$ cat config.mk
export PLATFORM = ihp-sg13g2
export DESIGN_NAME = instr_sequencer
export DESIGN_NICKNAME = d
export VERILOG_FILES = /design/src/rtl/cpu_pkg.sv /design/src/rtl/instr_decoder.sv /design/src/rtl/instr_sequencer.sv
export SDC_FILE = /design/constraint.sdc
export NUM_CORES = 1
export LEC_CHECK = 0
export BUFFER_PORTS_ARGS = -buffer_cell sg13g2_buf_2
export CAP_MARGIN = 20
export CELL_PAD_IN_SITES_DETAIL_PLACEMENT = 0
export CELL_PAD_IN_SITES_GLOBAL_PLACEMENT = 1
export CORE_ASPECT_RATIO = 1.75
export CORE_UTILIZATION = 37
export DETAILED_ROUTE_END_ITERATION = 10
export MAX_ROUTING_LAYER = Metal4
export PLACE_DENSITY = 0.76
export SLEW_MARGIN = 25
export SYNTH_ARGS = -nofsm -noshare
export SYNTH_HDL_FRONTEND = slang
export SYNTH_SLANG_ARGS = --single-unit
$ cat constraint.sdc
create_clock -name clk -period 2.5 [get_ports clk]
set_input_delay 0.5 -clock clk [delete_from_list [all_inputs] [get_ports clk]]
set_output_delay 0.5 -clock clk [all_outputs]
set_load 0.005 [all_outputs]
$ cat src/rtl/cpu_pkg.sv
// Shared types and encodings for the instruction sequencer and its decoder.
package cpu_pkg;

  typedef enum logic [2:0] {
    S_IDLE    = 3'd0,
    S_FETCH   = 3'd1,
    S_DECODE  = 3'd2,
    S_EXECUTE = 3'd3,
    S_HALT    = 3'd4
  } state_e;

  localparam logic [6:0] OPC_OP     = 7'b0110011;
  localparam logic [6:0] OPC_OPIMM  = 7'b0010011;
  localparam logic [6:0] OPC_SYSTEM = 7'b1110011;

  localparam logic [3:0] ALU_ADD  = 4'b0000;
  localparam logic [3:0] ALU_SUB  = 4'b1000;
  localparam logic [3:0] ALU_SLL  = 4'b0001;
  localparam logic [3:0] ALU_SLT  = 4'b0010;
  localparam logic [3:0] ALU_SLTU = 4'b0011;
  localparam logic [3:0] ALU_XOR  = 4'b0100;
  localparam logic [3:0] ALU_SRL  = 4'b0101;
  localparam logic [3:0] ALU_SRA  = 4'b1101;
  localparam logic [3:0] ALU_OR   = 4'b0110;
  localparam logic [3:0] ALU_AND  = 4'b0111;

endpackage

$ cat src/rtl/instr_decoder.sv
// Combinational decode of the instruction register into register addresses,
// ALU operation and immediate controls.
module instr_decoder
  import cpu_pkg::*;
(
  input  logic [31:0] ir_i,
  output logic [4:0]  readReg1_o,
  output logic [4:0]  readReg2_o,
  output logic [4:0]  writeReg_o,
  output logic [3:0]  ALUOp_o,
  output logic        aluSrcImm_o,
  output logic [31:0] imm_o,
  output logic        legal_o,
  output logic        isSystem_o
);

  logic [6:0]         opcode;
  logic [2:0]         funct3;
  logic signed [31:0] imm_s;

  assign opcode     = ir_i[6:0];
  assign funct3     = ir_i[14:12];
  assign readReg1_o = ir_i[19:15];
  assign readReg2_o = ir_i[24:20];
  assign writeReg_o = ir_i[11:7];
  assign imm_s      = {{20{ir_i[31]}}, ir_i[31:20]};
  assign imm_o      = imm_s;

  always_comb begin
    ALUOp_o     = ALU_ADD;
    aluSrcImm_o = 1'b0;
    legal_o     = 1'b0;
    isSystem_o  = 1'b0;
    case (opcode)
      OPC_OP: begin
        ALUOp_o = {ir_i[30], funct3};
        legal_o = 1'b1;
      end
      OPC_OPIMM: begin
        // Only the shift-right immediates use IR[30] to pick SRA vs SRL.
        ALUOp_o     = (funct3 == 3'b101) ? {ir_i[30], 3'b101} : {1'b0, funct3};
        aluSrcImm_o = 1'b1;
        legal_o     = 1'b1;
      end
      OPC_SYSTEM: isSystem_o = 1'b1;
      default: ;
    endcase
  end

endmodule

$ cat src/rtl/instr_sequencer.sv
// Multi-cycle fetch/decode/execute control FSM: fetches over a req/ack
// handshake, holds the instruction register and sequences the regWrite strobe.
module instr_sequencer
  import cpu_pkg::*;
#(
  parameter int                 ADDR_W   = 32,
  parameter logic [ADDR_W-1:0]  RESET_PC = '0
) (
  input  logic              clk,
  input  logic              rst,
  input  logic              start,
  output logic              imemReq,
  output logic [ADDR_W-1:0] imemAddr,
  input  logic              imemAck,
  input  logic [31:0]       imemData,
  output logic [4:0]        readReg1,
  output logic [4:0]        readReg2,
  output logic [4:0]        writeReg,
  output logic [3:0]        ALUOp,
  output logic              aluSrcImm,
  output logic [31:0]       imm,
  output logic              regWrite,
  output logic              busy,
  output logic              halted,
  output logic              illegal,
  output logic [31:0]       instrCount
);

  state_e            state_q, state_d;
  logic [ADDR_W-1:0] pc_q, pc_d;
  logic [31:0]       ir_q, ir_d;
  logic [31:0]       cnt_q, cnt_d;
  logic              illegal_q, illegal_d;
  logic              dec_legal, dec_system;

  instr_decoder u_dec (
    .ir_i        (ir_q),
    .readReg1_o  (readReg1),
    .readReg2_o  (readReg2),
    .writeReg_o  (writeReg),
    .ALUOp_o     (ALUOp),
    .aluSrcImm_o (aluSrcImm),
    .imm_o       (imm),
    .legal_o     (dec_legal),
    .isSystem_o  (dec_system)
  );

  always_ff @(posedge clk or posedge rst) begin
    if (rst) begin
      state_q   <= S_IDLE;
      pc_q      <= RESET_PC;
      ir_q      <= '0;
      cnt_q     <= '0;
      illegal_q <= 1'b0;
    end else begin
      state_q   <= state_d;
      pc_q      <= pc_d;
      ir_q      <= ir_d;
      cnt_q     <= cnt_d;
      illegal_q <= illegal_d;
    end
  end

  always_comb begin
    state_d   = state_q;
    pc_d      = pc_q;
    ir_d      = ir_q;
    cnt_d     = cnt_q;
    illegal_d = illegal_q;
    case (state_q)
      S_IDLE: if (start) state_d = S_FETCH;
      S_FETCH: begin
        if (imemAck) begin
          ir_d    = imemData;
          state_d = S_DECODE;
        end
      end
      S_DECODE: begin
        if (dec_legal) begin
          state_d = S_EXECUTE;
        end else begin
          state_d   = S_HALT;
          illegal_d = !dec_system;
        end
      end
      S_EXECUTE: begin
        // Retirement counts even when the x0 write is suppressed.
        cnt_d   = cnt_q + 32'd1;
        pc_d    = pc_q + ADDR_W'(4);
        state_d = S_FETCH;
      end
      S_HALT: begin
        if (start) begin
          state_d   = S_FETCH;
          pc_d      = RESET_PC;
          illegal_d = 1'b0;
        end
      end
      default: state_d = S_IDLE;
    endcase
  end

  // Strobes decode directly from state so an async reset kills them at once.
  assign imemReq    = (state_q == S_FETCH);
  assign imemAddr   = pc_q;
  assign regWrite   = (state_q == S_EXECUTE) && (writeReg != 5'd0);
  assign busy       = (state_q == S_FETCH) || (state_q == S_DECODE) ||
                      (state_q == S_EXECUTE);
  assign halted     = (state_q == S_HALT);
  assign illegal    = illegal_q;
  assign instrCount = cnt_q;

endmodule

$ cat ihp-sg13g2_excerpts/config.mk
# Excerpt of ihp-sg13g2/config.mk
# A value set with ?= is a default, which the design's own settings replace.
export DONT_USE_CELLS += \
sg13g2_lgcp_1 \
sg13g2_sighold \
sg13g2_slgcp_1 \
sg13g2_dfrbp_2
export CORE_MARGIN ?= 17.5
export PLACE_DENSITY ?= 0.65
export MIN_ROUTING_LAYER    ?= Metal2
export MAX_ROUTING_LAYER    ?= Metal5
$ cat ihp-sg13g2_excerpts/tech.lef
# Excerpt of ihp-sg13g2/lef/sg13g2_tech.lef
LAYER Metal1
  TYPE ROUTING ;
  DIRECTION HORIZONTAL ;
  PITCH 0.42 ;
  WIDTH 0.16 ;
END Metal1
LAYER Metal2
  TYPE ROUTING ;
  DIRECTION VERTICAL ;
  PITCH 0.48 ;
  WIDTH 0.20 ;
END Metal2
LAYER Metal3
  TYPE ROUTING ;
  DIRECTION HORIZONTAL ;
  PITCH 0.42 ;
  WIDTH 0.20 ;
END Metal3
LAYER Metal4
  TYPE ROUTING ;
  DIRECTION VERTICAL ;
  PITCH 0.48 ;
  WIDTH 0.20 ;
END Metal4
LAYER Metal5
  TYPE ROUTING ;
  DIRECTION HORIZONTAL ;
  PITCH 0.42 ;
  WIDTH 0.20 ;
END Metal5
# Excerpt of ihp-sg13g2/lef/sg13g2_stdcell.lef
SITE CoreSite
  CLASS CORE ;
  SIZE 0.48 BY 3.78 ;
END CoreSite
$ cat ihp-sg13g2_excerpts/setRC.tcl
# Excerpt of ihp-sg13g2/setRC.tcl
# Resistance in kohm and capacitance in pF, per um of wire. Final timing uses extracted values instead.
set_layer_rc -layer Metal2 -resistance 2.53519E-03 -capacitance 1.69121E-04
set_layer_rc -layer Metal3 -resistance 1.54329E-03 -capacitance 1.82832E-04
set_layer_rc -layer Metal4 -resistance 6.31424E-04 -capacitance 1.66454E-04
set_layer_rc -layer Metal5 -resistance 6.84051E-04 -capacitance 8.57431E-05
set_wire_rc -signal -resistance 2.07259E-03 -capacitance 1.73072E-04
set_wire_rc -clock -resistance 2.48603E-03 -capacitance 1.44812E-04
$ cat ihp-sg13g2_excerpts/cells.lib
/* Parts of the Liberty data used for synthesis and timing (excerpt, values as in the source). It
   holds, for a selection of cell families, the type with the most total area after synthesis (run
   1). It also covers part of the worst setup path after synthesis (run 1). Delay tables are given
   for some arcs of that path. Of an arc's conditions, only those that set its delay on the path are
   kept. Other cells, attributes and tables are omitted. */
/* ihp-sg13g2/lib/sg13g2_stdcell_typ_1p20V_25C.lib */
library (sg13g2_stdcell_typ_1p20V_25C) {
  delay_model : table_lookup;
  capacitive_load_unit (1,pf);
  leakage_power_unit : "1pW";
  time_unit : "1ns";
  voltage_unit : "1V";
  input_threshold_pct_fall : 50;
  input_threshold_pct_rise : 50;
  nom_temperature : 25;
  nom_voltage : 1.2;
  output_threshold_pct_fall : 50;
  output_threshold_pct_rise : 50;
  slew_lower_threshold_pct_fall : 20;
  slew_lower_threshold_pct_rise : 20;
  slew_upper_threshold_pct_fall : 80;
  slew_upper_threshold_pct_rise : 80;
  operating_conditions (sg13g2_stdcell_typ_1p20V_25C) {
    process : 1;
    temperature : 25;
    voltage : 1.2;
  }
  lu_table_template (TIMING_DELAY_7x7ds1) {
    variable_1 : input_net_transition;
    variable_2 : total_output_net_capacitance;
  }
  cell (sg13g2_buf_1) {
    area : 7.2576;
    cell_leakage_power : 110.317;
    pin (X) {
      direction : "output";
      function : "A";
    }
    pin (A) {
      direction : "input";
      capacitance : 0.00226339;
    }
  }
  cell (sg13g2_dfrbpq_1) {
    area : 48.9888;
    cell_leakage_power : 510.516;
    pin (Q) {
      direction : "output";
      function : "IQ";
      timing () {
        related_pin : "CLK";
        timing_sense : non_unate;
        timing_type : rising_edge;
        cell_fall (TIMING_DELAY_7x7ds1) {
          index_1 ("0.0186, 0.0966, 0.174, 0.3294, 0.6408, 1.263, 2.5074");
          index_2 ("0.001, 0.0234, 0.039, 0.0648, 0.108, 0.18, 0.3");
          values ( \
            "0.154285, 0.209118, 0.243731, 0.300859, 0.396453, 0.555453, 0.820278", \
            "0.191894, 0.246853, 0.281603, 0.338701, 0.434144, 0.593605, 0.857955", \
            "0.217177, 0.272107, 0.306819, 0.363899, 0.459339, 0.618299, 0.883161", \
            "0.253708, 0.308658, 0.343414, 0.400468, 0.495945, 0.654813, 0.919667", \
            "0.304544, 0.359502, 0.394272, 0.451322, 0.546755, 0.705678, 0.97054", \
            "0.373717, 0.428682, 0.463415, 0.520528, 0.615938, 0.774976, 1.03977", \
            "0.460282, 0.51517, 0.549932, 0.607023, 0.702482, 0.861511, 1.12629" \
          );
        }
      }
    }
    pin (CLK) {
      direction : "input";
      capacitance : 0.00276968;
    }
    pin (D) {
      direction : "input";
      capacitance : 0.00141962;
    }
    pin (RESET_B) {
      direction : "input";
      capacitance : 0.00508666;
    }
    ff (IQ,IQN) {
      clear : "RESET_B'";
      clocked_on : "CLK";
      next_state : "D";
    }
  }
  cell (sg13g2_mux2_1) {
    area : 18.144;
    cell_leakage_power : 246.339;
    pin (X) {
      direction : "output";
      function : "(!S*A0)+(S*A1)";
    }
    pin (A0) {
      direction : "input";
      capacitance : 0.00278055;
    }
    pin (A1) {
      direction : "input";
      capacitance : 0.00288461;
    }
    pin (S) {
      direction : "input";
      capacitance : 0.00505031;
    }
  }
  cell (sg13g2_or4_1) {
    area : 14.5152;
    pin (X) {
      direction : "output";
      function : "(A+B+C+D)";
      timing () {
        related_pin : "A";
        timing_sense : positive_unate;
        timing_type : combinational;
        cell_fall (TIMING_DELAY_7x7ds1) {
          index_1 ("0.0186, 0.0966, 0.174, 0.3294, 0.6408, 1.263, 2.5074");
          index_2 ("0.001, 0.0234, 0.039, 0.0648, 0.108, 0.18, 0.3");
          values ( \
            "0.186325, 0.273292, 0.314355, 0.376627, 0.47518, 0.635858, 0.90263", \
            "0.21251, 0.299456, 0.341238, 0.403, 0.501472, 0.662333, 0.928837", \
            "0.231399, 0.318971, 0.360401, 0.422785, 0.520952, 0.681753, 0.948369", \
            "0.259576, 0.349301, 0.391453, 0.454151, 0.552887, 0.713769, 0.980452", \
            "0.297874, 0.392412, 0.436033, 0.500334, 0.599201, 0.760749, 1.0277", \
            "0.342544, 0.448359, 0.494647, 0.560988, 0.661532, 0.823234, 1.09098", \
            "0.390952, 0.517973, 0.570618, 0.642783, 0.748923, 0.912335, 1.18113" \
          );
        }
      }
    }
    pin (A) {
      direction : "input";
      capacitance : 0.00258785;
    }
    pin (B) {
      direction : "input";
      capacitance : 0.00249715;
    }
    pin (C) {
      direction : "input";
      capacitance : 0.00246439;
    }
    pin (D) {
      direction : "input";
      capacitance : 0.00238229;
    }
  }
  cell (sg13g2_xnor2_1) {
    area : 14.5152;
    cell_leakage_power : 194.767;
    pin (Y) {
      direction : "output";
      function : "!(A^B)";
    }
    pin (A) {
      direction : "input";
      capacitance : 0.00562179;
    }
    pin (B) {
      direction : "input";
      capacitance : 0.00508831;
    }
  }
  cell (sg13g2_xor2_1) {
    area : 14.5152;
    pin (X) {
      direction : "output";
      function : "(A^B)";
      timing () {
        related_pin : "B";
        timing_sense : positive_unate;
        timing_type : combinational;
        when : "!A";
        cell_rise (TIMING_DELAY_7x7ds1) {
          index_1 ("0.0186, 0.0966, 0.174, 0.3294, 0.6408, 1.263, 2.5074");
          index_2 ("0.001, 0.0234, 0.039, 0.0648, 0.108, 0.18, 0.3");
          values ( \
            "0.0748588, 0.203347, 0.292217, 0.440351, 0.688996, 1.10486, 1.79748", \
            "0.106176, 0.236836, 0.326459, 0.474968, 0.723575, 1.1395, 1.83238", \
            "0.127468, 0.258204, 0.347816, 0.496313, 0.745252, 1.16054, 1.85355", \
            "0.158904, 0.289961, 0.379787, 0.528071, 0.776976, 1.1926, 1.8856", \
            "0.203132, 0.33678, 0.426962, 0.574869, 0.823816, 1.23898, 1.93141", \
            "0.26273, 0.40308, 0.493507, 0.641577, 0.890709, 1.30495, 1.99694", \
            "0.338786, 0.497061, 0.586137, 0.734581, 0.983348, 1.39776, 2.08997" \
          );
        }
      }
    }
    pin (A) {
      direction : "input";
      capacitance : 0.00574527;
    }
    pin (B) {
      direction : "input";
      capacitance : 0.00513561;
    }
  }
}
# After elaboration in Yosys (flattened, before gate mapping)
# Cells that the tools add are included.
dict set report totals {
  register_bits 100
  latch_bits 0
  ramBits 0
  rom_bits 0
  inputBits 36
  out_inout_bits 121
  elab_cells 47
  memories 0
}
dict set report classes {
  addsub 2
  mul 0
  div 0
  order_cmp 0
  n_eq_ne 12
  shift 0
  muxes 14
  bitwise 0
  n_reduce_logical 14
}
# operator n
set op_table {}
lappend op_table {{$pmux 32 s2} 1}
lappend op_table {{$add 32x1->32 const B} 1}
lappend op_table {{$add 32x3->32 const B} 1}
lappend op_table {{$mux 32} 1}
lappend op_table {{$pmux 3 s4} 1}
lappend op_table {{$mux 3} 3}
lappend op_table {{$pmux 4 s2} 1}
lappend op_table {{$eq 7x5->1 const B} 1}
lappend op_table {{$eq 7x6->1 const B} 1}
lappend op_table {{$eq 7x7->1 const B} 1}
lappend op_table {{$eq 3x2->1 const B} 2}
lappend op_table {{$eq 3x3->1 const B} 2}
lappend op_table {{$reduce_and 2->1} 3}
lappend op_table {{$mux 1} 5}
lappend op_table {{$reduce_bool 5->1} 1}
lappend op_table {{$mux 4} 1}
lappend op_table {{$ne 2x1->1 const B} 2}
lappend op_table {{$ne 2x2->1 const B} 2}
lappend op_table {{$reduce_bool 2->1} 2}
lappend op_table {{$reduce_or 2->1} 2}
lappend op_table {{$eq 3x1->1 const B} 1}
lappend op_table {{$logic_not 3->1} 1}
lappend op_table {{$reduce_and 3->1} 1}
lappend op_table {{$logic_or 1x1->1} 2}
lappend op_table {{3 further kinds} 3}

# Longest topological paths before layout
# Gate-level depths: netlist (run 1).
dict set report depth {
  depth_word 5
  ltp_mapped 9
  depth_no_buf 5
}

# By module
# From an unflattened synthesis (run 1), not the netlist that was laid out.
dict set report hier_totals {
  cells_unflattened 447
  area_unflattened_um2 8427.9
}
# mod instances cells_each area_per_inst_um2 seq_area_each_um2
set by_module_without_submodules {}
lappend by_module_without_submodules {instr_sequencer 1 386 7948.8 4800.9}
lappend by_module_without_submodules {instr_decoder 1 61 479.0 0.0}

# Worst setup path before layout (run 1)
# Ideal clock, no wire load.
dict set report synth_timing {
  path_kind {register to register}
  start {register state_q[2]}
  end {register cnt_q[17], in the netlist instrCount[17]}
  setup_time_ps 124
  arrival_time_ps 1207
  required_ps 2376
  path_slack_ps 1169
  stages_incl_launch_ff 9
  n_path_buf 3
  synth_period_minus_slack_ps 1331
  cell_sequence {dfrbpq_1 > buf_8 > nand3b_1 > buf_4 > or4_1 > buf_4 > nor3_2 > and4_1 > xor2_1}
}
dict set report synth_between {
  elab_chain_len 1
}
# element line_no
set synth_rtl {}
lappend synth_rtl {{from (decl)} instr_sequencer.sv:29} ;# state_e state_q, state_d;
lappend synth_rtl {{from (signal assigned)} instr_sequencer.sv:56} ;# state_q <= state_d;
lappend synth_rtl {{$eq 3x2->1} instr_sequencer.sv:70} ;# case (state_q)
lappend synth_rtl {{to (signal assigned)} instr_sequencer.sv:59} ;# cnt_q <= cnt_d;
lappend synth_rtl {{to (decl)} instr_sequencer.sv:32} ;# logic [31:0] cnt_q, cnt_d;
# Every way passes these cells.
# A chain may end at the register's enable or synchronous reset.

# Worst setup path after layout (run 1)
dict set report layout_timing {
  start {register ir_q[2]}
  end {output ALUOp[0]}
}
dict set report layout_between {
  elab_chain_len 2
  elab_cells_between_ends 3
  cone_classes {eq/ne (2); mux (1)}
}
# element line_no
set layout_rtl {}
lappend layout_rtl {{from (decl)} instr_sequencer.sv:31} ;# logic [31:0] ir_q, ir_d;
lappend layout_rtl {{from (signal assigned)} instr_sequencer.sv:58} ;# ir_q <= ir_d;
lappend layout_rtl {{$eq 7x5->1 or $eq 7x6->1 (tied branches)} instr_decoder.sv:34} ;# case (opcode)
lappend layout_rtl {{$pmux 4 s2 (*)} instr_decoder.sv:34}
lappend layout_rtl {{to (decl)} instr_sequencer.sv:19} ;# output logic [3:0] ALUOp,
# Mark *: on every way between the ends. The rest lies on a longest branch, timed or not.

# Use of the excerpt's cells after synthesis (run 1)
# cell_type n area_um2
set synth_cell_usage {}
lappend synth_cell_usage {dfrbpq_1 98 4800.9}
lappend synth_cell_usage {mux2_1 33 598.8}
lappend synth_cell_usage {buf_1 64 464.5}
lappend synth_cell_usage {xnor2_1 26 377.4}
lappend synth_cell_usage {xor2_1 15 217.7}
lappend synth_cell_usage {or4_1 2 29.0}
lappend synth_cell_usage {{other types (25)} 239 2198.9}
lappend synth_cell_usage {total 477 8687.2}

# Worst setup path after synthesis (run 1), arc by arc
# Ideal clock, no wire load.
dict set report synth_path_start {
  path_kind {register to register}
  launch_clock_arrival_ns 0.0000
}
# cell_type arc edges input_transition_ns load_cap_pF cell_delay_ns
set synth_path_arcs {}
lappend synth_path_arcs {dfrbpq_1 {CLK -> Q} {rise -> fall} 0.0000 0.0084 0.1635}
lappend synth_path_arcs {buf_8 {A -> X} {fall -> fall} 0.0358 0.0249 0.0797}
lappend synth_path_arcs {nand3b_1 {A_N -> Y} {fall -> fall} 0.0255 0.0036 0.0946}
lappend synth_path_arcs {buf_4 {A -> X} {fall -> fall} 0.0606 0.0228 0.0978}
lappend synth_path_arcs {or4_1 {A -> X} {fall -> fall} 0.0335 0.0036 0.2012}
lappend synth_path_arcs {buf_4 {A -> X} {fall -> fall} 0.0439 0.0192 0.0872}
lappend synth_path_arcs {nor3_2 {A -> Y} {fall -> rise} 0.0304 0.0254 0.1830}
lappend synth_path_arcs {and4_1 {D -> X} {rise -> rise} 0.2054 0.0052 0.2105}
lappend synth_path_arcs {xor2_1 {B -> X} {rise -> rise} 0.0490 0.0014 0.0894}
dict set report synth_path_end {
  arrival_time_ns 1.2070
  required_ns 2.3764
  path_slack_ns 1.1694
}

==> results of run 1 <==
-- per-layer routing --
layer / vias up / routed length [µm]
Metal1: 1941 / -
Metal2: 1621 / 9160
Metal3: 53 / 8360
Metal4: 0 / 251
Metal5: - / 0
-- power by group through the flow --
| stage | logic [µW] | registers (µW) | clock network (µW) |
|---|---|---|---|
| floorplan | 713 | 3030 | 0 |
| global placement | 1150 | 3080 | 0 |
| detailed placement | 1160 | 3100 | 0 |
| CTS | 1160 | 3080 | 1490 |
| global route | 1260 | 3140 | 1550 |
| finish | 1140 | 3070 | 1450 |
-- cells by family after synthesis --
group,count (synthesis)
other,1
buffers and inverters,82
AND/OR/NAND/NOR,179
flip-flops,98
multiplexers,33
AO/OA/AOI/OAI,43
XOR/XNOR,41
-- worst max-delay path, stage by stage (launching register included) --
cell      delay (ns)
dfrbpq_1        0.18
nor2_1          0.08
and4_1          0.20
nor2b_1         0.24
and2_1          0.15
buf_2           0.08
-- cell usage after synthesis, types with 2 or more instances --
library cell	number	area share, %
dfrbpq_1	98	55
buf_1	64	5.3
nand2_1	38	3.2
nand3_1	34	3.6
mux2_1	33	6.9
nor2_1	26	2.2
xnor2_1	26	4.3
o21ai_1	21	2.2
and2_1	19	2.0
a21oi_1	15	1.6
xor2_1	15	2.5
nand4_1	14	1.8
nor3_1	13	1.4
inv_1	12	0.75
and3_1	7	1.0
a22oi_1	4	0.50
and4_1	4	0.67
nor2b_1	4	0.42
nor4_1	4	0.50
a21o_1	3	0.44
nand2b_1	3	0.31
or2_1	3	0.31
or3_1	3	0.44
buf_2	2	0.21
buf_4	2	0.33
buf_8	2	0.54
nor3_2	2	0.38
nor4_2	2	0.50
or4_1	2	0.33
-- cell type report --
class	instances	area, µm²
fillers	1382	12500
flip-flops and latches	98	4800
multi-input cells	296	3260
repair buffers	190	1660
clock buffers	17	749
clock inverters	14	76.2
inverters	12	65.3
tie cells	2	14.5
-- through the flow --
step | instances | power [µW]
CTS | 629 | 5740
global route | 629 | 5950
global placement | 598 | 4220
detailed placement | 598 | 4260
floorplan | 478 | 3740
finish | 629 | 5660
-- sequential cells by signal (all words and copies together) (netlist names) --
name	flops
instrCount	32
ir_q	32
imemAddr	30
state_q	3
illegal	1
-- path summary, 6_finish.rpt --
check                                      startpoint                    endpoint  slack [ns]  depth (start not counted)
max in group asynchronous                         rst     imemAddr[8]$_DFFE_PP0P_        1.37                          4
min in group asynchronous                         rst        ir_q[20]$_DFFE_PP0P_        0.55                          2
setup / recovery                  ir_q[2]$_DFFE_PP0P_                    ALUOp[0]        0.77                          5
hold / removal             instrCount[31]$_DFFE_PP0P_  instrCount[31]$_DFFE_PP0P_        0.28                          1
setup reg to reg               state_q[1]$_DFFE_PP0P_  instrCount[31]$_DFFE_PP0P_        0.80                          6
hold reg to reg            instrCount[31]$_DFFE_PP0P_  instrCount[31]$_DFFE_PP0P_        0.28                          1
==> results_dict.tcl, run 1 <==
set metrics [dict create \
    dieArea_mm2 0.0359 \
    overflow 0 \
    mostFrequentLayoutCells "buf_2 (155), dfrbpq_1 (98), nand2_1 (38)" \
    synth-main-ff-cell "dfrbpq_1" \
    synth_warnings 1 \
    end_kind "output pin" \
    core-area_mm2 0.0231 \
    synth_xor_area_share_pct 6.85 \
    post-route-util_pct 46.0 \
    synthCells 477 \
    leakage_uw 0.841 \
    busiest_layer "Metal2" \
    critPathMaxFanout 5 \
    antenna_found_initial 0 \
    synth_compound_area_share_pct 4.70 \
    muxShareOfSynthArea_pct 6.89 \
    placed_cell_area_mm2 0.00980 \
    track_usage_pct 9.21 \
    grt_use_metal4_pct 0 \
    use_metal3_pct 11.1 \
    critPathRequiredTime_ns 2.00 \
    ios 157 \
    yosys.cell_types.count 31 \
    path_clk_slew_ns 0.03 \
    die_h_um 238 \
    netSwitchingFraction_pct 22.3 \
    ys_ff_latch 98 \
    numCtsBuffers 17 \
    clock.fmax_ghz 0.579 \
    synth_comb_area_leader "simple AND/OR/NAND/NOR gates" \
    viasPerCell 5.75 \
    wl_per_cell_um 28.3 \
    hold_ws_ns 0.278 \
    place_ws_ns 0.784 \
    postLayoutSetupSlackWorst_ns 0.774 \
    internal_power_uw 4400 \
    portBuffers 154 \
    setup_viol 0 \
    pwr-share-seq_pct 54.3 \
    criticalPathCategory "flip-flop to output pin" \
    nWellTaps 0 \
    cp.arrival_ns 1.23 \
    drv_fanout 1 \
    first_pass_iters 4 \
    cts_resized 0 \
    worst_clock_skew_ns 0.00265 \
    max_cap_violations 0 \
    outcome "finished with violations" \
    post-route-min-period_ns 1.73 \
    tightest_slew_ns 0.449 \
    start_kind "flip-flop" \
    die_w_um 151 \
    syn2layout_area_growth_pct 22.3 \
    setup_tns_ns 0 \
    antenna_cells 0 \
    cts-htree-levels 4 \
    gr-usage-metal2_pct 16.2 \
    p_per_area_mw_per_mm2 533 \
    slew_headroom_pct 82.1 \
    violations "max-fanout violations" \
    ctsHoldBuffers 0 \
    synth-seq-area-share_pct 55.3 \
    hold_viol_final 0 \
    drc_errors 0 \
    cts.sink_count 98 \
    nets 653 \
    cts_buffer_depth 2 \
    hp-class "flip-flop to flip-flop" \
    p_switching_uw 1260 \
    final_common_cell "buf_2" \
    drv_slew 0 \
    cts_setup_buffers 0 \
    cts_root_buf "buf_8" \
    antenna_left 0 \
    drive_above_1_share_pct 28.0 \
    initial_utilization_pct 37.6 \
    first_iter_violations 159 \
    vdd_ir_drop_max_uv 4970 \
    synthSimpleGateAreaFrac_pct 19.0 \
    clk_latency_ns 0.29 \
    finalCritPeriodShare_pct 69.0 \
    num_rows 53 \
    hpwlAfterDp_um 14300 \
    vias 3615 \
    finish.instance_area_mm2 0.0106 \
    syn-cell-area_mm2 0.00869 \
    grt_pass1_wl_um 27300 \
    grt_pass1_vias 3916 \
    wl_um 17800 \
    grt_max_degree 17 \
    p_comb_share_pct 20.1 \
    rsz0062_at_grt "false" \
    syn_area_per_cell_um2 18.2 \
    gp_congestion 0.771 \
    p_clk_share_pct 25.7 \
    cts_tree "done" \
]
Power figures use the tool's default switching activity.
==> run 2: changes to the inputs <==
==> constraint.sdc (replaced) <==
create_clock -name clk -period 1.45 [get_ports clk]
set_input_delay 0.29 -clock clk [delete_from_list [all_inputs] [get_ports clk]]
set_output_delay 0.29 -clock clk [all_outputs]
set_load 0.005 [all_outputs]
==> run 2 against run 1 <==
  * The flow still finishes with violations (max-fanout violations)
  * Worst hold slack worse by 0.12 ns
  * Final cell count grew 6.4%
  * Count of clock-buffer cells in the layout stayed put
  * Clock skew grew 0.0034 ns
  * Sequential power up 71%
  * Total power rose by 75%
==> results_dict.tcl, run 2 (same netlist as run 1, synthesis figures left out) <==
set metrics [dict create \
    outcome "finished with violations" \
    violations "max-fanout violations" \
    end_kind "output pin" \
    num_rows 53 \
    track_usage_pct 9.42 \
    critPathMaxFanout 3 \
    drive_above_1_share_pct 29.7 \
    numCtsBuffers 17 \
    first_iter_violations 188 \
    cts_buffer_depth 2 \
    r2r_cells 6 \
    overflow 0 \
    die_h_um 238 \
    viasPerCell 5.47 \
    cts-htree-levels 4 \
    criticalPathCategory "flip-flop to output pin" \
    die_w_um 151 \
    gp_congestion 0.757 \
    fillers 1331 \
    hold_path_end "ir_q[30]$_DFFE_PP0P_" \
    r2r_slack_ns 0.1 \
    wl_um 18100 \
    initial_utilization_pct 37.6 \
    ctsHoldBuffers 0 \
    first_pass_iters 4 \
    placedCellCount 630 \
    tightest_slew_ns 0.250 \
    hpwlAfterDp_um 14700 \
    start_kind "flip-flop" \
    slew_headroom_pct 90.0 \
    cp.arrival_ns 1.06 \
    mostFrequentLayoutCells "buf_2 (164), dfrbpq_1 (96), buf_1 (60)" \
    grt_pass1_vias 3937 \
    clock.fmax_ghz 0.739 \
    worst_clock_skew_ns 0.00607 \
    syn2layout_area_growth_pct 27.2 \
    wirelength_metal2_um 9520 \
    setup_tns_ns 0 \
    wl_metal3_um 8220 \
    hold_viol_final 0 \
    hold_path_depth 3 \
    vias 3657 \
    hp-class "primary input to flip-flop" \
    grt_pass1_wl_um 27800 \
    nWellTaps 0 \
    min_from "imemData[30]" \
    rsz0062_at_grt "false" \
    grt_max_degree 17 \
    antenna_found_initial 0 \
    wl_per_cell_um 27.1 \
    nets 693 \
    path_clk_slew_ns 0.03 \
    cts_root_buf "buf_8" \
    cts_tree "done" \
    drc_errors 0 \
    worst_r2r_endpoint "instrCount[17]$_DFFE_PP0P_" \
    dr_wl_metal4_um 367 \
    ios 157 \
    max_cap_violations 0 \
    leakage_uw 0.824 \
    clk_latency_ns 0.30 \
    core-area_mm2 0.0231 \
    antenna_cells 0 \
    layout.cells.non_filler 669 \
    r2r_start "state_q[0]$_DFFE_PP0P_" \
    setup_viol 0 \
    portBuffers 154 \
    post-route-min-period_ns 1.35 \
    dieArea_mm2 0.0359 \
    vdd_ir_drop_max_uv 19000 \
    cts.sink_count 98 \
    antenna_left 0 \
    drv_slew 0 \
    finalCritPeriodShare_pct 93.4 \
    drv_fanout 1 \
    critPathRequiredTime_ns 1.16 \
    p_per_area_mw_per_mm2 897 \
    final_common_cell "buf_2" \
]
-- run 2: cell types whose count changed in the layout (fill, tap and decap cells not counted), moves of 2 or more --
cell	delta
buf_1	+25
buf_2	+9
buf_8	+4
buf_4	+2
dfrbpq_1	-2
dfrbpq_2	+2
nor4_1	-2
nor4_2	+2
-- run 2: area by class of cell --
| type | count | area [µm²] | share of cell area, % |
|---|---|---|---|
| Clock buffer | 17 | 749 | 6.78 |
| Clock inverter | 14 | 76.2 | 0.690 |
| Inverter | 12 | 67.1 | 0.608 |
| Multi-Input combinational cell | 296 | 3290 | 29.8 |
| Sequential cell | 98 | 4800 | 43.5 |
| Tie cell | 2 | 14.5 | 0.131 |
| Timing Repair Buffer | 230 | 2050 | 18.5 |
-- run 2: critical path: stages (launching register included) --
cell      delay (ns)
dfrbpq_2        0.18
nor2_2          0.06
and4_1          0.16
nand2b_1        0.12
nor3_1          0.14
buf_2           0.11
-- run 2: worst max-delay path by stage --
| stage | from | to | slack, ns | depth (start not counted) |
|---|---|---|---|---|
| 6_report | ir_q[2]$_DFFE_PP0P_ | ALUOp[3] | 0.1 | 5 |
| 5_1_grt | ir_q[2]$_DFFE_PP0P_ | ALUOp[1] | 0.002 | 5 |
| 4_1_cts | ir_q[2]$_DFFE_PP0P_ | ALUOp[1] | 0.001 | 5 |
| 3_5_place_dp | imemAddr[2]$_DFFE_PP0P_ | imemAddr[17]$_DFFE_PP0P_ | 0.01 | 8 |
| 3_3_place_gp | state_q[0]$_DFFE_PP0P_ | imemAddr[18]$_DFFE_PP0P_ | 0.05 | 8 |
| 2_1_floorplan | rst | illegal$_DFFE_PP0P_ | 0.1 | 1 |
-- run 2: per-stage QoR --
step	area [µm²]	util, %	hold WS [ns]	power [µW]	setup slack, ns
floorplan	8700	-	0.268	6430	0.0956
global placement	10100	43.7	0.272	7390	0.0527
detailed placement	10100	43.7	0.280	7480	0.0101
CTS	11000	47.5	0.137	10000	0.00122
global route	11000	47.9	0.137	10400	0.00186
finish	11000	47.9	0.161	9910	0.0963
-- run 2: what timing repair did --
action | 4_1_cts | 5_1_grt
endpoints found under the setup margin | 5 | 25
resized for setup | 2 | 9
pin swaps | 1 | 7
setup buffers | 4 | 4
-- run 2: routing by layer --
metal / share of wire [%] / global-route usage [%]
Metal2: 53 / 16.7
Metal3: 45 / 11.2
Metal4: 2.0 / 0
Metal5: 0 / -
-- run 2: where the power goes --
group | switching (µW) | internal [µW]
sequential | 434 | 4820
clock | 809 | 1680
combinational | 972 | 1190
total | 2210 | 7690
==> run 3: changes to the inputs <==
--- a/config.mk
+++ b/config.mk
@@ -10,11 +10,11 @@
 export CELL_PAD_IN_SITES_DETAIL_PLACEMENT = 0
 export CELL_PAD_IN_SITES_GLOBAL_PLACEMENT = 1
 export CORE_ASPECT_RATIO = 1.75
-export CORE_UTILIZATION = 37
+export CORE_UTILIZATION = 35
 export DETAILED_ROUTE_END_ITERATION = 10
-export MAX_ROUTING_LAYER = Metal4
-export PLACE_DENSITY = 0.76
+export PLACE_DENSITY = 0.73
 export SLEW_MARGIN = 25
 export SYNTH_ARGS = -nofsm -noshare
 export SYNTH_HDL_FRONTEND = slang
+export SYNTH_HIERARCHICAL = 1
 export SYNTH_SLANG_ARGS = --single-unit
==> run 3 against run 2 <==
  * The flow still finishes with violations (max-fanout violations)
  * Count of clock-buffer cells in the layout unchanged
  * Global-route usage down 2.7 points
  * Sequential cell count unchanged
  * Critical path depth down 1
  * Wire length down 0.27%
  * Core utilization down 2.3 points
  * Critical endpoint is now aluSrcImm
  * Highest routed layer unchanged
==> results_dict.tcl, run 3 <==
set metrics [dict create \
    overflow 0 \
    hold_ws_ns 0.184 \
    nWellTaps 0 \
    antenna_left 0 \
    first_pass_iters 4 \
    worst_clock_skew_ns 0.00275 \
    layout.area.seq_mm2 0.00480 \
    p_clk_share_pct 26.2 \
    drv_fanout 1 \
    initial_utilization_pct 36.1 \
    syn_area_per_cell_um2 18.9 \
    postLayoutSetupSlackWorst_ns 0.0572 \
    grt_max_degree 17 \
    p_comb_share_pct 20.5 \
    cts_buffer_depth 2 \
    drc_errors 0 \
    leakage_uw 0.859 \
    setup_viol 0 \
    end_kind "output pin" \
    crit_slowest_cell "nor4_2" \
    first_iter_violations 142 \
    place_ws_ns 0.0546 \
    track_usage_pct 6.76 \
    clock.fmax_ghz 0.718 \
    synth_top_area_cell "dfrbpq_1" \
    antenna_cells 0 \
    vdd_ir_drop_max_uv 14600 \
    max_stage_delay_ns 0.24 \
    synth-main-ff-cell "dfrbpq_1" \
    core-area_mm2 0.0234 \
    p_per_area_mw_per_mm2 909 \
    synth_common_cells "dfrbpq_1 (98), buf_1 (57), mux2_1 (42), nor2_1 (37)" \
    die_w_um 152 \
    cts.sink_count 98 \
    violations "max-fanout violations" \
    outcome "finished with violations" \
    fillers 1409 \
    slew_headroom_pct 87.7 \
    hpwlAfterDp_um 14600 \
    viasPerCell 5.62 \
    yosysMostFrequentCell "dfrbpq_1" \
    yosys.cell_types.count 31 \
    finalCritPeriodShare_pct 96.1 \
    ys_ff_latch 98 \
    vias 3536 \
    rsz0062_at_grt "true" \
    post-route-min-period_ns 1.39 \
    crit_chain "nand3b_1, nor4_2, nor2b_1, buf_2" \
    path_delay_family "simple AND/OR/NAND/NOR gates" \
    grt_pass1_wl_um 27500 \
    mostFrequentLayoutCells "buf_2 (160), dfrbpq_1 (97), buf_1 (50)" \
    start_kind "flip-flop" \
    syn2layout_area_growth_pct 26.2 \
    synth-seq-area-share_pct 57.0 \
    cts_tree "done" \
    synth_warnings 4 \
    dieArea_mm2 0.0366 \
    die_h_um 240 \
    critPathRequiredTime_ns 1.16 \
    drive_above_1_share_pct 29.7 \
    p_switching_uw 2120 \
    wl_per_cell_um 28.7 \
    synthTopCellsByArea "dfrbpq_1 (57%), mux2_1 (9.0%), xnor2_1 (5.5%)" \
    cts-htree-levels 4 \
    max_cap_violations 0 \
    ios 157 \
    cts_root_buf "buf_8" \
    syn-cell-area_mm2 0.00843 \
    grt_pass1_vias 3722 \
    synthCells 447 \
    hold_viol_final 0 \
    final_common_cell "buf_2" \
    hp-class "primary input to flip-flop" \
    antenna_found_initial 0 \
    wl_um 18100 \
    clk_latency_ns 0.29 \
    tightest_slew_ns 0.309 \
    path_clk_slew_ns 0.03 \
    num_rows 53 \
    cp_num_buf_inv 1 \
    critPathMaxFanout 5 \
    cp.arrival_ns 1.10 \
    ctsHoldBuffers 0 \
    gp_congestion 0.593 \
    drv_slew 0 \
    criticalPathCategory "flip-flop to output pin" \
    netSwitchingFraction_pct 21.9 \
    synth_top_area_share_pct 57.0 \
    nets 653 \
    portBuffers 154 \
    internal_power_uw 7550 \
    numCtsBuffers 17 \
    pwr-share-seq_pct 53.4 \
    multi_input_area_mm2 0.00301 \
]
## run 3: layer usage
layer   track usage (%)  routed length, µm  vias up
Metal1                -                  -     1886
Metal4                0                168        0
Metal5                0                  0        -
Metal2             17.4               9960     1613
Metal3             10.4               7930       37
## run 3: kinds of logic after synthesis
family / after synthesis / synth area share (%)
simple gates: 157 / 17.2
flops: 98 / 57.0
mux: 42 / 9.04
compound gates: 22 / 2.39
other cells: 1 / 0.0861
xor+xnor: 41 / 7.06
buf+inv: 86 / 7.23
## run 3: cell type report
class                   instances  share of cell area, %
repair buffers                212                   17.4
tie cells                       2                  0.136
multi-input cells             262                   28.3
clock buffers                  17                   7.04
clock inverters                14                  0.716
flip-flops and latches         98                   45.1
inverters                      24                   1.25
## run 3: worst paths after layout
kind | slack, ns | depth (start not counted) | start | end
hold reg to reg | 0.28 | 1 | instrCount[31]$_DFFE_PP0P_ | instrCount[31]$_DFFE_PP0P_
setup reg to reg | 0.11 | 6 | instrCount[1]$_DFFE_PP0P_ | instrCount[16]$_DFFE_PP0P_
max in group asynchronous | 0.78 | 4 | rst | imemAddr[24]$_DFFE_PP0P_
setup / recovery | 0.06 | 4 | ir_q[4]$_DFFE_PP0P_ | aluSrcImm
min in group asynchronous | 0.24 | 2 | rst | ir_q[9]$_DFFE_PP0P_
hold / removal | 0.18 | 2 | imemData[8] | ir_q[8]$_DFFE_PP0P_
## run 3: what timing repair did
action	4_1_cts	5_1_grt
setup buffers	0	6
gates resized for setup	0	2
endpoints found under the setup margin	0	9
## run 3: worst register-to-register path: stages (launching register included)
cell	delay, ns
dfrbpq_1	0.22
nand4_1	0.13
buf_2	0.12
or4_1	0.22
nor4_2	0.25
nand4_1	0.17
xnor2_1	0.12
## run 3: power by group through the flow
stage	Combinational (µW)	Clock [µW]	Sequential, µW
6_report	1980	2530	5160
3_5_place_dp	2000	0	5200
3_3_place_gp	1970	0	5170
4_1_cts	2010	2580	5170
5_1_grt	2180	2680	5250
2_1_floorplan	1140	0	5120
## run 3: metrics by stage
step                TNS, ns  power (µW)  utilization [%]  cell area, µm²  std cells
floorplan                 0        6260                -            8440        448
global placement          0        7140             41.8            9770        592
detailed placement        0        7200             41.8            9770        592
CTS                       0        9760             45.3           10600        623
global route         -0.168       10100             45.5           10600        629
finish                    0        9670             45.5           10600        629
